===== src/rtl/gpc_pkg.sv =====
// Shared definitions for the 15:3 generalized parallel counter and its frame accumulator.
// Holds the compressor port widths and the output-buffer FSM state encoding.
package gpc_pkg;

   localparam int GPC_SRC0_W = 5;
   localparam int GPC_SRC1_W = 1;
   localparam int GPC_DST_W  = 3;

   typedef enum logic {
      EMPTY = 1'b0,
      FULL  = 1'b1
   } out_state_t;

endpackage


===== src/rtl/gpc15_3.sv =====
// (1,5):3 generalized parallel counter: five weight-1 bits and one weight-2 bit
// compress into a 3-bit binary count, dst = popcount(src0) + 2*src1.
module gpc15_3
   import gpc_pkg::*;
(
   input  logic [GPC_SRC0_W-1:0] src0,
   input  logic [GPC_SRC1_W-1:0] src1,
   output logic [GPC_DST_W-1:0]  dst
);

   // Maximum is 5 + 2 = 7, so the 3-bit result never wraps.
   assign dst = {2'b00, src0[0]} + {2'b00, src0[1]} + {2'b00, src0[2]}
              + {2'b00, src0[3]} + {2'b00, src0[4]} + {1'b0, src1, 1'b0};

endmodule


===== src/rtl/gpc15_3_acc.sv =====
// Streaming frame accumulator: each beat is compressed by gpc15_3, registered in S1,
// then summed per frame in S2 with saturation; results sit in a one-deep output buffer.
module gpc15_3_acc
   import gpc_pkg::*;
#(
   parameter int ACC_W = 16,
   parameter int CNT_W = 8
) (
   input  logic                  clk,
   input  logic                  rst_n,
   input  logic                  in_valid,
   output logic                  in_ready,
   input  logic [GPC_SRC0_W-1:0] in_src0,
   input  logic [GPC_SRC1_W-1:0] in_src1,
   input  logic                  in_last,
   output logic                  out_valid,
   input  logic                  out_ready,
   output logic [ACC_W-1:0]      out_sum,
   output logic [CNT_W-1:0]      out_beats,
   output logic                  out_ovf
);

   logic [GPC_DST_W-1:0] beat_dst;

   logic                 s1_valid;
   logic                 s1_last;
   logic [GPC_DST_W-1:0] s1_dst;

   logic [ACC_W-1:0]     acc;
   logic [CNT_W-1:0]     cnt;
   logic                 ovf;

   out_state_t           state;
   out_state_t           state_next;

   logic                 s1_retire;
   logic                 last_retire;
   logic                 accept;
   logic [ACC_W:0]       acc_sum;
   logic [ACC_W-1:0]     sat_sum;
   logic [CNT_W-1:0]     cnt_inc;
   logic                 ovf_next;

   gpc15_3 u_gpc (
      .src0 (in_src0),
      .src1 (in_src1),
      .dst  (beat_dst)
   );

   // A last beat cannot retire into a full buffer that nobody is draining;
   // non-last beats only touch the accumulator and always retire.
   assign s1_retire   = s1_valid && !(s1_last && out_valid && !out_ready);
   assign last_retire = s1_retire && s1_last;
   assign in_ready    = !s1_valid || s1_retire;
   assign accept      = in_valid && in_ready;

   // One spare carry bit detects the overflow that forces saturation.
   assign acc_sum  = {1'b0, acc} + {{(ACC_W-GPC_DST_W+1){1'b0}}, s1_dst};
   assign sat_sum  = acc_sum[ACC_W] ? {ACC_W{1'b1}} : acc_sum[ACC_W-1:0];
   assign cnt_inc  = (cnt == {CNT_W{1'b1}}) ? cnt : cnt + CNT_W'(1);
   assign ovf_next = ovf || acc_sum[ACC_W];

   // NOTE: sequential state uses non-blocking assignments so every register
   // samples the pre-edge values of the others, independent of block order.
   always_ff @(posedge clk or negedge rst_n) begin
      if (!rst_n) begin
         s1_valid <= 1'b0;
         s1_last  <= 1'b0;
         s1_dst   <= '0;
      end else if (accept) begin
         s1_valid <= 1'b1;
         s1_last  <= in_last;
         s1_dst   <= beat_dst;
      end else if (s1_retire) begin
         s1_valid <= 1'b0;
      end
   end

   always_ff @(posedge clk or negedge rst_n) begin
      if (!rst_n) begin
         acc <= '0;
         cnt <= '0;
         ovf <= 1'b0;
      end else if (last_retire) begin
         acc <= '0;
         cnt <= '0;
         ovf <= 1'b0;
      end else if (s1_retire) begin
         acc <= sat_sum;
         cnt <= cnt_inc;
         ovf <= ovf_next;
      end
   end

   // Result registers only load on a last-beat retire, so they hold steady
   // for as long as the consumer stalls.
   always_ff @(posedge clk or negedge rst_n) begin
      if (!rst_n) begin
         out_sum   <= '0;
         out_beats <= '0;
         out_ovf   <= 1'b0;
      end else if (last_retire) begin
         out_sum   <= sat_sum;
         out_beats <= cnt_inc;
         out_ovf   <= ovf_next;
      end
   end

   always_ff @(posedge clk or negedge rst_n) begin
      if (!rst_n) state <= EMPTY;
      else        state <= state_next;
   end

   // NOTE: the default assignment up front keeps this block free of latches
   // on any path that does not explicitly set state_next.
   always_comb begin
      state_next = state;
      case (state)
         EMPTY: if (last_retire) state_next = FULL;
         FULL:  if (out_ready && !last_retire) state_next = EMPTY;
         default: state_next = EMPTY;
      endcase
   end

   always_comb begin
      out_valid = (state == FULL);
   end

endmodule


===== config.mk =====
export PLATFORM = asap7
export DESIGN_NAME = gpc15_3_acc
export DESIGN_NICKNAME = d
export VERILOG_FILES = /design/src/rtl/gpc_pkg.sv /design/src/rtl/gpc15_3.sv /design/src/rtl/gpc15_3_acc.sv
export SDC_FILE = /design/constraint.sdc
export NUM_CORES = 1
export LEC_CHECK = 0
export ABC_AREA = 1
export BUFFER_PORTS_ARGS = -buffer_cell BUFx2_ASAP7_75t_R
export CAP_MARGIN = 20
export CORE_MARGIN = 1.5
export CORE_UTILIZATION = 64
export CORNER = BC
export DETAILED_ROUTE_END_ITERATION = 6
export HOLD_SLACK_MARGIN = 15.0
export PLACE_DENSITY = 0.87
export SETUP_SLACK_MARGIN = 2.0
export SLEW_MARGIN = 20
export SYNTH_ARGS = -nofsm -noshare
export SYNTH_HDL_FRONTEND = slang
export SYNTH_SLANG_ARGS = --single-unit

===== constraint.sdc =====
# times in ps, capacitances in fF
create_clock -name clk -period 420 [get_ports clk]
set_input_delay 21 -clock clk [delete_from_list [all_inputs] [get_ports clk]]
set_output_delay 21 -clock clk [all_outputs]
set_load 1 [all_outputs]

==> out/metrics.yaml, run 1 <==
routing:
  first_iter_violations: 90
  wl_per_cell_um: 1.65
  drtPass1Iterations: 3
  wl_m3_um: 447
  m4WireLength_um: 84
  viasPerCell: 6.36
  via_count: 3226
  finalWirelength_um: 836
  drc: 0
  m2Wirelength_um: 285
  highest_layer: "M5"
  detail-route-antenna-nets: 0
synth:
  synthCells: 343
  yosys_warnings: 1
  synth.yosys.seq_area_share_pct: 43.8
  yosys.area_share.xor_xnor_pct: 1.99
  synth-seq-cells: 56
  synth_compound_area_share_pct: 22.3
  synth_comb_area_leader: "simple AND/OR/NAND/NOR gates"
  syn_area_um2: 48.5
  synth_cell_types: 28
  synthAdderAreaFrac_pct: 1.26
  avgSynthCellArea_um2: 0.141
  yosys.area_share.simple_pct: 23.3
sta:
  fin_skew_ps: 5.11
  finalWorstSetupSlack_ps: 129
  grt_setup_unrepaired: "no"
  finalSetupViolations: 0
  max_freq_mhz: 3430
  finalCritPeriodShare_pct: 69.4
  final_max_slew_viol_count: 0
  hold_viol: 0
  fin_setup_tns_ps: 0
  max_slew_margin_pct: 35.1
  fin_crit_ps: 291
  tightest_slew_ps: 208
clocking:
  cts_tree: "built"
  cts_buffers: 5
  cts_root_buf: "BUFx2"
  cts_max_level: 2
  clock_latency_ps: 44
  clock_path_buffers: 2
  cts_resized: 0
  post-cts-setup-buffers: 0
  cts_sinks: 56
  path_clk_slew_ps: 35
global_route:
  grt_pass1_vias: 3057
  grtUsageTotal_pct: 7.86
  grt_max_degree: 57
  overflow: 0
  grt_pass1_wl_mm: 1.42
worst_setup_path:
  cp_cell_sequence: "INVx1 > AO21x1 > NOR2x2 > INVx2 > NAND2x1 > NAND2x1"
  worst-path-max-fanout: 26
  path_common_cell: "NAND2x1"
  crit_required_ps: 450
  cp_slowest_stage_delay_ps: 68
  critical_path_arrival_ps: 321
  path_class: "flop to flop"
  cp-start-kind: "flop"
  worst_path_max_delay_cell: "NOR2x2"
  crit_path_end_kind: "flop"
die:
  die_h_um: 11.7
  coreArea_um2: 72.3
  die_x_um: 11.7
  io_pins: 38
  rows: 31
  initial_core_util_pct: 67.0
  die_area_um2: 137
placement:
  gp_congestion: 0.543
  dp_hpwl_um: 630
  place_ws_ps: 140
  port_buffers: 37
cells_and_area:
  layout.nets: 458
  antenna_cells: 0
  layout-drive-gt1-share_pct: 20.9
  syn2layout_area_growth_pct: 16.1
job:
  cap_violations: 0
power_and_ir_drop:
  ir_worst_vdd_mv: 3.77
  power.leakage_nw: 25.6
  p_per_area_nw_per_um2: 12700
status:
  status: "finished, final reports clean"
worst_hold_path:
  hold_path_class: "input port to asynchronous set/reset pin"
registers in the layout, indices dropped and copies added (netlist names):
signal / count
cnt: 8
out_ovf: 1
s1_valid: 1
out_sum: 16
acc: 16
s1_last: 1
out_beats: 8
s1_dst: 3
ovf: 1
out_valid: 1
routing by layer:
| layer | GRT usage (%) | vias to the layer above |
|---|---|---|
| M2 | 17.1 | 1793 |
| M7 | 0 | - |
| M4 | 2.37 | 22 |
| M3 | 17.0 | 185 |
| M1 | - | 1226 |
| M5 | 1.63 | 0 |
| M6 | 0 | 0 |
worst max-delay path, delay by kind of cell, from the launching register on:
| kind | cells | cell delay (ps) |
|---|---|---|
| AOI/OAI and AO/OA | 1 | 60 |
| and+or+nand+nor | 3 | 91 |
| buffers and inverters | 2 | 60 |
| DFF | 1 | 54 |
through the flow:
stage / cells / area, µm² / hold slack, ps / total power [W] / utilization, %
detailed placement: 488 / 54.8 / 38.5 / 0.000624 / 75.7
CTS: 506 / 56.2 / 16.0 / 0.000718 / 77.7
finish: 507 / 56.3 / 15.0 / 0.000715 / 77.8
global placement: 488 / 54.8 / 38.2 / 0.000618 / 75.7
global route: 507 / 56.3 / 19.7 / 0.000743 / 77.8
floorplan: 398 / 50.9 / 4.10 / 0.000552 / -
worst paths after layout:
path                       depth (start not counted)           to  slack (ps)  startpoint
setup / recovery                                   6  out_sum[14]         129     s1_last
hold reg to reg                                    1          ovf          38         ovf
setup reg to reg                                   6  out_sum[14]         129     s1_last
max in group asynchronous                          2  out_sum[11]         357       rst_n
hold / removal                                     2    out_valid          15       rst_n
min in group clk                                   5    s1_dst[2]          22  in_src0[1]
area by class of cell:
class / count / area [µm²]
multi-input combinational: 218 / 23.7
sequential: 56 / 21.2
fill: 383 / 16.0
timing repair buffer: 49 / 3.65
inverter: 58 / 2.77
tie: 56 / 2.45
tap: 62 / 1.81
clock buffer: 7 / 0.612
clock inverter: 1 / 0.0875
cells in the final DEF (no fill, tap or decap), drive strengths merged:
cell and count:
AND2 9, AND3 5, AND4 1, AO21 14, AO22 1, AOI21 29
AOI22 3, BUF 56, DFFASRHQN 56, FA 3, INV 59, NAND2 43
NAND3 5, NOR2 51, OA21 4, OAI21 26, OAI22 15, OR2 1
OR4 2, TIEHI 56, XNOR2 2, XOR2 4
cells by family (layout without fill, tap and decap cells):
kind of cell	count (synthesis)	count (layout)
DFF	56	56
other	1	56
and+or+nand+nor	117	117
AOI/OAI and AO/OA	92	92
xor gates and xnor gates	6	6
adders and majority gates	3	3
buffers and inverters	68	115
where the power goes:
part | internal, W | switching (W) | total [W] | leakage [nW]
Combinational | 0.000137 | 0.000197 | 0.000334 | 19.0
Sequential | 0.000239 | 0.0000475 | 0.000286 | 6.15
Clock | 0.0000319 | 0.0000630 | 0.0000949 | 0.478
Total | 0.000408 | 0.000307 | 0.000715 | 25.6
cells in the mapped netlist:
cell type	number	area, µm²
AND2x2	9	0.787
AND3x1	5	0.437
AND4x2	1	0.117
AO21x1	14	1.22
AO22x1	1	0.131
AOI21x1	29	3.38
AOI22x1	3	0.437
BUFx2	9	0.656
BUFx3	1	0.0875
DFFASRHQNx1	56	21.2
FAx1	3	0.612
INVx1	54	2.36
INVx2	1	0.0583
INVx5	2	0.204
INVx8	1	0.146
NAND2x1	40	3.50
NAND2x2	3	0.437
NAND3x1	5	0.802
NOR2x1	43	3.76
NOR2x2	8	1.17
OA21x2	4	0.408
OAI21x1	26	3.03
OAI22x1	15	2.19
OR2x2	1	0.0875
OR4x1	2	0.204
TIEHIx1	1	0.0437
XNOR2x2	2	0.321
XOR2x2	4	0.642
timing repair:
action,CTS,global route
setup endpoints to repair,0,0
hold buffers,10,1
endpoints found under the hold margin,28,1
(Power assumes the default switching activity.)
==> run 2, diff against run 1 <==
--- a/config.mk
+++ b/config.mk
@@ -9,11 +9,11 @@
 export BUFFER_PORTS_ARGS = -buffer_cell BUFx2_ASAP7_75t_R
 export CAP_MARGIN = 20
 export CORE_MARGIN = 1.5
-export CORE_UTILIZATION = 64
+export CORE_UTILIZATION = 59
 export CORNER = BC
 export DETAILED_ROUTE_END_ITERATION = 6
 export HOLD_SLACK_MARGIN = 15.0
-export PLACE_DENSITY = 0.87
+export PLACE_DENSITY = 0.81
 export SETUP_SLACK_MARGIN = 2.0
 export SLEW_MARGIN = 20
 export SYNTH_ARGS = -nofsm -noshare
==> constraint.sdc (replaced) <==
# times in ps, capacitances in fF
create_clock -name clk -period 292 [get_ports clk]
set_input_delay 14.6 -clock clk [delete_from_list [all_inputs] [get_ports clk]]
set_output_delay 14.6 -clock clk [all_outputs]
set_load 1 [all_outputs]
==> run 2 against run 1 <==
  * Flip-flop and latch count unchanged
  * Clock skew up 0.21 ps
  * Global-route usage down 0.63 points
  * Design area up 1.7%
  * Highest routed layer unchanged
==> out/metrics.yaml, run 2 (synthesized netlist as in run 1, its figures left out) <==
die:
  coreArea_um2: 80.4  # +11%
  die_h_um: 12.1  # +3.1%
  rows: 33  # +6.5%
  initial_core_util_pct: 60.3  # -6.7 points
  die_area_um2: 146  # +6.3%
  io_pins: 38  # unchanged
  die_x_um: 12.1  # +3.1%
placement:
  gp_congestion: 0.529  # -2.6%
  port_buffers: 37  # unchanged
  dp_hpwl_um: 628  # -0.29%
  placed_area_um2: 55.2  # +0.85%
clocking:
  cts_tree: "built"
  clock_latency_ps: 44  # about the same
  post-cts-setup-buffers: 0  # unchanged
  cts_sinks: 56  # unchanged
  cts_root_buf: "BUFx2"
  clock_path_buffers: 2  # unchanged
  cts_buffers: 5  # unchanged
  path_clk_slew_ps: 36  # about the same
  cts_resized: 0  # unchanged
  cts_max_level: 2  # unchanged
routing:
  drtPass1Iterations: 4  # +1
  drc: 0  # unchanged
  detail-route-antenna-nets: 0  # unchanged
  via_count: 3235  # +0.28%
  m2Wirelength_um: 303  # +6.3%
  first_iter_violations: 42  # -53%
  wl_per_cell_um: 1.63  # -0.94%
  viasPerCell: 6.21  # -2.4%
  finalWirelength_um: 851  # +1.8%
  wl_m3_um: 457  # +2.2%
  m4WireLength_um: 72  # -14%
worst_hold_path:
  hold_path_class: "input port to asynchronous set/reset pin"
power_and_ir_drop:
  p_comb_share_pct: 46.7  # about the same
  seqPwrFrac_pct: 39.4  # -0.6 points
  p_sw_share_pct: 42.6  # -0.37 points
  switchingPower_w: 0.000444  # +45%
  clkPwrFrac_pct: 13.9  # +0.6 points
  ir_worst_vdd_mv: 5.23  # +39%
  p_per_area_nw_per_um2: 18200  # +44%
  power.leakage_nw: 26.2  # +2.5%
  p_int_w: 0.000599  # +47%
worst_setup_path:
  worst-path-max-fanout: 10  # -62%
  crit_path_end_kind: "flop"
  path_class: "flop to flop"
  crit_required_ps: 322  # -128 ps
  cp-start-kind: "flop"
  critical_path_arrival_ps: 287  # -35 ps
sta:
  tightest_slew_ps: 191  # -16.3 ps
  grt_setup_unrepaired: "no"
  fin_skew_ps: 5.32  # +0.211 ps
  fin_setup_tns_ps: 0  # unchanged
  finalSetupViolations: 0  # unchanged
  max_slew_margin_pct: 40.2  # +5.1 points
  max_freq_mhz: 3900  # +14%
  final_max_slew_viol_count: 0  # unchanged
  finalCritPeriodShare_pct: 87.7  # +18 points
  hold_viol: 0  # unchanged
  fin_crit_ps: 256  # -35.1 ps
cells_and_area:
  top_regs: "acc (16), out_sum (16)"
  syn2layout_area_growth_pct: 18.1
  fin_area_um2: 57.2  # +1.7%
  antenna_cells: 0  # unchanged
  layout-drive-gt1-share_pct: 22.6  # +1.7 points
  final_common_cell: "BUFx2"
  layout.nets: 468  # +2.2%
  layout_common_cells: "60 x BUFx2, 56 x DFFASRHQNx1, 56 x TIEHIx1"
global_route:
  overflow: 0  # unchanged
  grtUsageTotal_pct: 7.23  # -0.63 points
  grt_max_degree: 57  # unchanged
  grt_pass1_vias: 2999  # -1.9%
  grt_pass1_wl_mm: 1.42  # -0.42%
status:
  status: "finished, final reports clean"
job:
  cap_violations: 0  # unchanged
[run 2: critical path: stages (launching register included)]
cell and delay (ps):
DFFASRHQNx1 61, NOR2x1 17, INVx1 15, FAx1 27
AOI21x1 30, INVx5 11, NAND2x2 12, INVx5 10
NAND2x2 16, INVx8 15, AOI21x1 13, OAI21x1 10
[run 2: layout make-up]
class	count	area [µm²]
Clock buffer	7	0.671
Clock inverter	1	0.0729
Fill cell	429	23.1
Inverter	58	2.77
Multi-Input combinational cell	218	23.7
Sequential cell	56	21.2
Tap cell	66	1.92
Tie cell	56	2.45
Timing Repair Buffer	59	4.43
[run 2: path summary, 6_finish.rpt]
kind | slack (ps) | cells past startpoint | start | end
max | 36 | 11 | s1_dst[0] | acc[9]
min | 18 | 3 | rst_n | cnt[5]
max reg2reg | 36 | 11 | s1_dst[0] | acc[9]
min reg2reg | 38 | 1 | ovf | ovf
max in group asynchronous | 228 | 3 | rst_n | s1_dst[0]
min in group clk | 22 | 6 | out_ready | out_valid
[run 2: power groups by stage]
stage	logic (W)	registers, W	clock network (W)
after floorplan	0.000387	0.000407	0
after global routing	0.000513	0.000417	0.000152
after global placement	0.000478	0.000418	0
after CTS	0.000489	0.000411	0.000146
after detailed placement	0.000481	0.000419	0
final	0.000487	0.000411	0.000145
[run 2: repair_timing]
action,in CTS,in global routing
hold buffers,15,2
endpoints found under the setup margin,0,0
hold endpoints to repair,62,6
[run 2: per-stage QoR]
stage	cells	power (W)	util (%)	hold WS (ps)	worst slack, ps
global placement	496	0.000895	68.8	30.9	48.0
CTS	519	0.00105	71.0	15.7	36.9
floorplan	398	0.000794	-	-2.30	57.3
finish	521	0.00104	71.2	18.1	35.8
detailed placement	496	0.000900	68.8	31.3	42.2
global route	521	0.00108	71.2	19.2	23.1
[run 2: per-layer routing]
metal  vias to the layer above  share of wire (%)  global-route usage (%)
M7                           -                  0                       0
M6                           0                  0                       0
M5                           0                2.1                    1.50
M4                          26                8.5                    2.32
M3                         167                 54                    15.9
M2                        1796                 36                    15.2
M1                        1246                  -                       -
==> run 3, diff against run 2 <==
--- a/config.mk
+++ b/config.mk
@@ -8,7 +8,6 @@
 export ABC_AREA = 1
 export BUFFER_PORTS_ARGS = -buffer_cell BUFx2_ASAP7_75t_R
 export CAP_MARGIN = 20
-export CORE_MARGIN = 1.5
 export CORE_UTILIZATION = 59
 export CORNER = BC
 export DETAILED_ROUTE_END_ITERATION = 6
==> run 3 against run 2 <==
  * Combinational power is 1% lower
  * Critical path depth stayed put
  * Via count is 1.7% lower
  * Flip-flop and latch count stayed put
  * Clock power hardly changed
  * Die area is 16% lower
  * Sequential share of layout area is 0.057 points higher
  * Critical endpoint unchanged
  * Highest routed layer unchanged
  * Clock skew is 0.57 ps lower
  * Cell count is 0.38% lower
  * Hold slack worse by 5.7 ps
  * Sequential power hardly changed
==> out/metrics.yaml, run 3 (synthesized netlist as in run 1, its figures left out) <==
die:
  die_x_um: 11.1  # -8.3%
  initial_core_util_pct: 60.3  # unchanged
  die_area_um2: 122  # -16%
  die_h_um: 11.1  # -8.3%
  rows: 33  # unchanged
  coreArea_um2: 80.4  # unchanged
  io_pins: 38  # unchanged
routing:
  via_count: 3181  # -1.7%
  detail-route-antenna-nets: 0  # unchanged
  drc: 0  # unchanged
  wl_per_cell_um: 1.57  # -4.0%
  viasPerCell: 6.13  # -1.3%
  drtPass1Iterations: 3  # -1
  wl_m3_um: 440  # -3.7%
  m2Wirelength_um: 287  # -5.3%
  finalWirelength_um: 814  # -4.3%
  first_iter_violations: 41  # -2.4%
  m4WireLength_um: 66  # -8.3%
job:
  cap_violations: 0  # unchanged
clocking:
  cts_tree: "built"
  clock_latency_ps: 44  # about the same
  cts_max_level: 2  # unchanged
  path_clk_slew_ps: 36  # about the same
  cts_root_buf: "BUFx2"
  post-cts-setup-buffers: 0  # unchanged
  cts_buffers: 5  # unchanged
  cts_sinks: 56  # unchanged
  clock_path_buffers: 2  # unchanged
global_route:
  grtUsageTotal_pct: 8.50  # +1.3 points
  overflow: 0  # unchanged
  grt_max_degree: 57  # unchanged
  grt_pass1_wl_mm: 1.37  # -3.1%
  grt_pass1_vias: 3040  # +1.4%
cells_and_area:
  syn2layout_area_growth_pct: 17.9
  fin_util_pct: 71.1  # -0.11 points
  antenna_cells: 0  # unchanged
  layout_common_cells: "58 x BUFx2, 56 x DFFASRHQNx1, 56 x TIEHIx1"
  nFillCells: 439  # +2.3%
  final_common_cell: "BUFx2"
  layout.nets: 466  # -0.43%
  layout-drive-gt1-share_pct: 22.3  # -0.34 points
  top_regs: "acc (16), out_sum (16)"
placement:
  gp_congestion: 0.532  # +0.55%
  dp_hpwl_um: 608  # -3.3%
  place_ws_ps: 42.7  # +0.567 ps
  port_buffers: 37  # unchanged
power_and_ir_drop:
  ir_worst_vdd_mv: 4.94  # -5.5%
  p_per_area_nw_per_um2: 18200  # -0.41%
  power.leakage_nw: 26.2  # about the same
status:
  status: "finished, final reports clean"
sta:
  finalWorstSetupSlack_ps: 34.0  # -1.84 ps
  fin_skew_ps: 4.75  # -0.573 ps
  fin_setup_tns_ps: 0  # unchanged
  grt_setup_unrepaired: "no"
  hold_viol: 0  # unchanged
  fin_crit_ps: 258  # +1.84 ps
  final_max_slew_viol_count: 0  # unchanged
  finalSetupViolations: 0  # unchanged
  max_freq_mhz: 3880  # -0.71%
  tightest_slew_ps: 211  # +19.6 ps
  finalCritPeriodShare_pct: 88.4  # +0.63 points
  max_slew_margin_pct: 34.1  # -6.1 points
worst_setup_path:
  path_class: "flop to flop"
  crit_path_end_kind: "flop"
  cp-start-kind: "flop"
  worst-path-max-fanout: 10  # unchanged
  crit_required_ps: 322  # about the same
  timing.rr.start: "s1_dst[0]"
  critical_path_arrival_ps: 288  # about the same
  worstSetupStartpoint: "s1_dst[0]"
worst_hold_path:
  hold_path_class: "input port to asynchronous set/reset pin"
run 3: cell types whose count changed in the layout (fill, tap and decap cells not counted), sizes merged:
| cell | delta |
|---|---|
| BUF | -2 |
run 3: stage by stage:
step	cells	cell area [µm²]	hold WS [ps]	total power, W
detailed placement	496	55.3	31.2	0.000898
global route	519	57.1	15.1	0.00108
finish	519	57.1	12.4	0.00104
CTS	518	57.1	15.1	0.00104
floorplan	398	50.9	-2.30	0.000794
global placement	496	55.3	31.0	0.000893
run 3: critical path: stages, from the launching register on:
cell         delay, ps
DFFASRHQNx1         62
NOR2x1              17
INVx1               15
FAx1                27
AOI21x1             29
INVx5               11
NAND2x2             12
INVx5               10
NAND2x2             16
INVx8               15
AOI21x1             13
OAI21x1             10
run 3: area by class of cell:
cell class,instances,area (µm²),share of cell area [%]
repair buffers,57,4.34,7.60
inverters,58,2.77,4.85
well taps,66,1.92,3.37
clock buffers,7,0.671,1.17
flip-flops and latches,56,21.2,37.2
clock inverters,1,0.0729,0.128
multi-input cells,218,23.7,41.4
tie cells,56,2.45,4.29
run 3: routing by layer:
layer / GRT usage, % / share of wire [%] / vias to the layer above
M1: - / - / 1242
M2: 18.0 / 35 / 1763
M3: 18.9 / 54 / 154
M4: 2.53 / 8.1 / 22
M5: 1.84 / 2.3 / 0
M6: 0 / 0 / 0
M7: 0 / 0 / -
run 3: power by group:
| part | internal, W | switching, W |
|---|---|---|
| sequential | 0.000343 | 0.0000672 |
| combinational | 0.000202 | 0.000280 |
| clock | 0.0000535 | 0.0000912 |
| total | 0.000599 | 0.000439 |
run 3: what timing repair did:
action / 4_1_cts / 5_1_grt
hold buffers: 14 / 1
gates resized for setup: 0 / 0
hold endpoints to repair: 62 / 7
run 3: final timing paths:
| kind | end | slack (ps) | cells past startpoint |
|---|---|---|---|
| hold reg to reg | ovf | 39 | 1 |
| min in group clk | s1_dst[2] | 15 | 5 |
| setup reg to reg | acc[9] | 34 | 11 |
| max in group asynchronous | out_sum[10] | 221 | 3 |
| hold / removal | cnt[7] | 12 | 3 |
| setup / recovery | acc[9] | 34 | 11 |
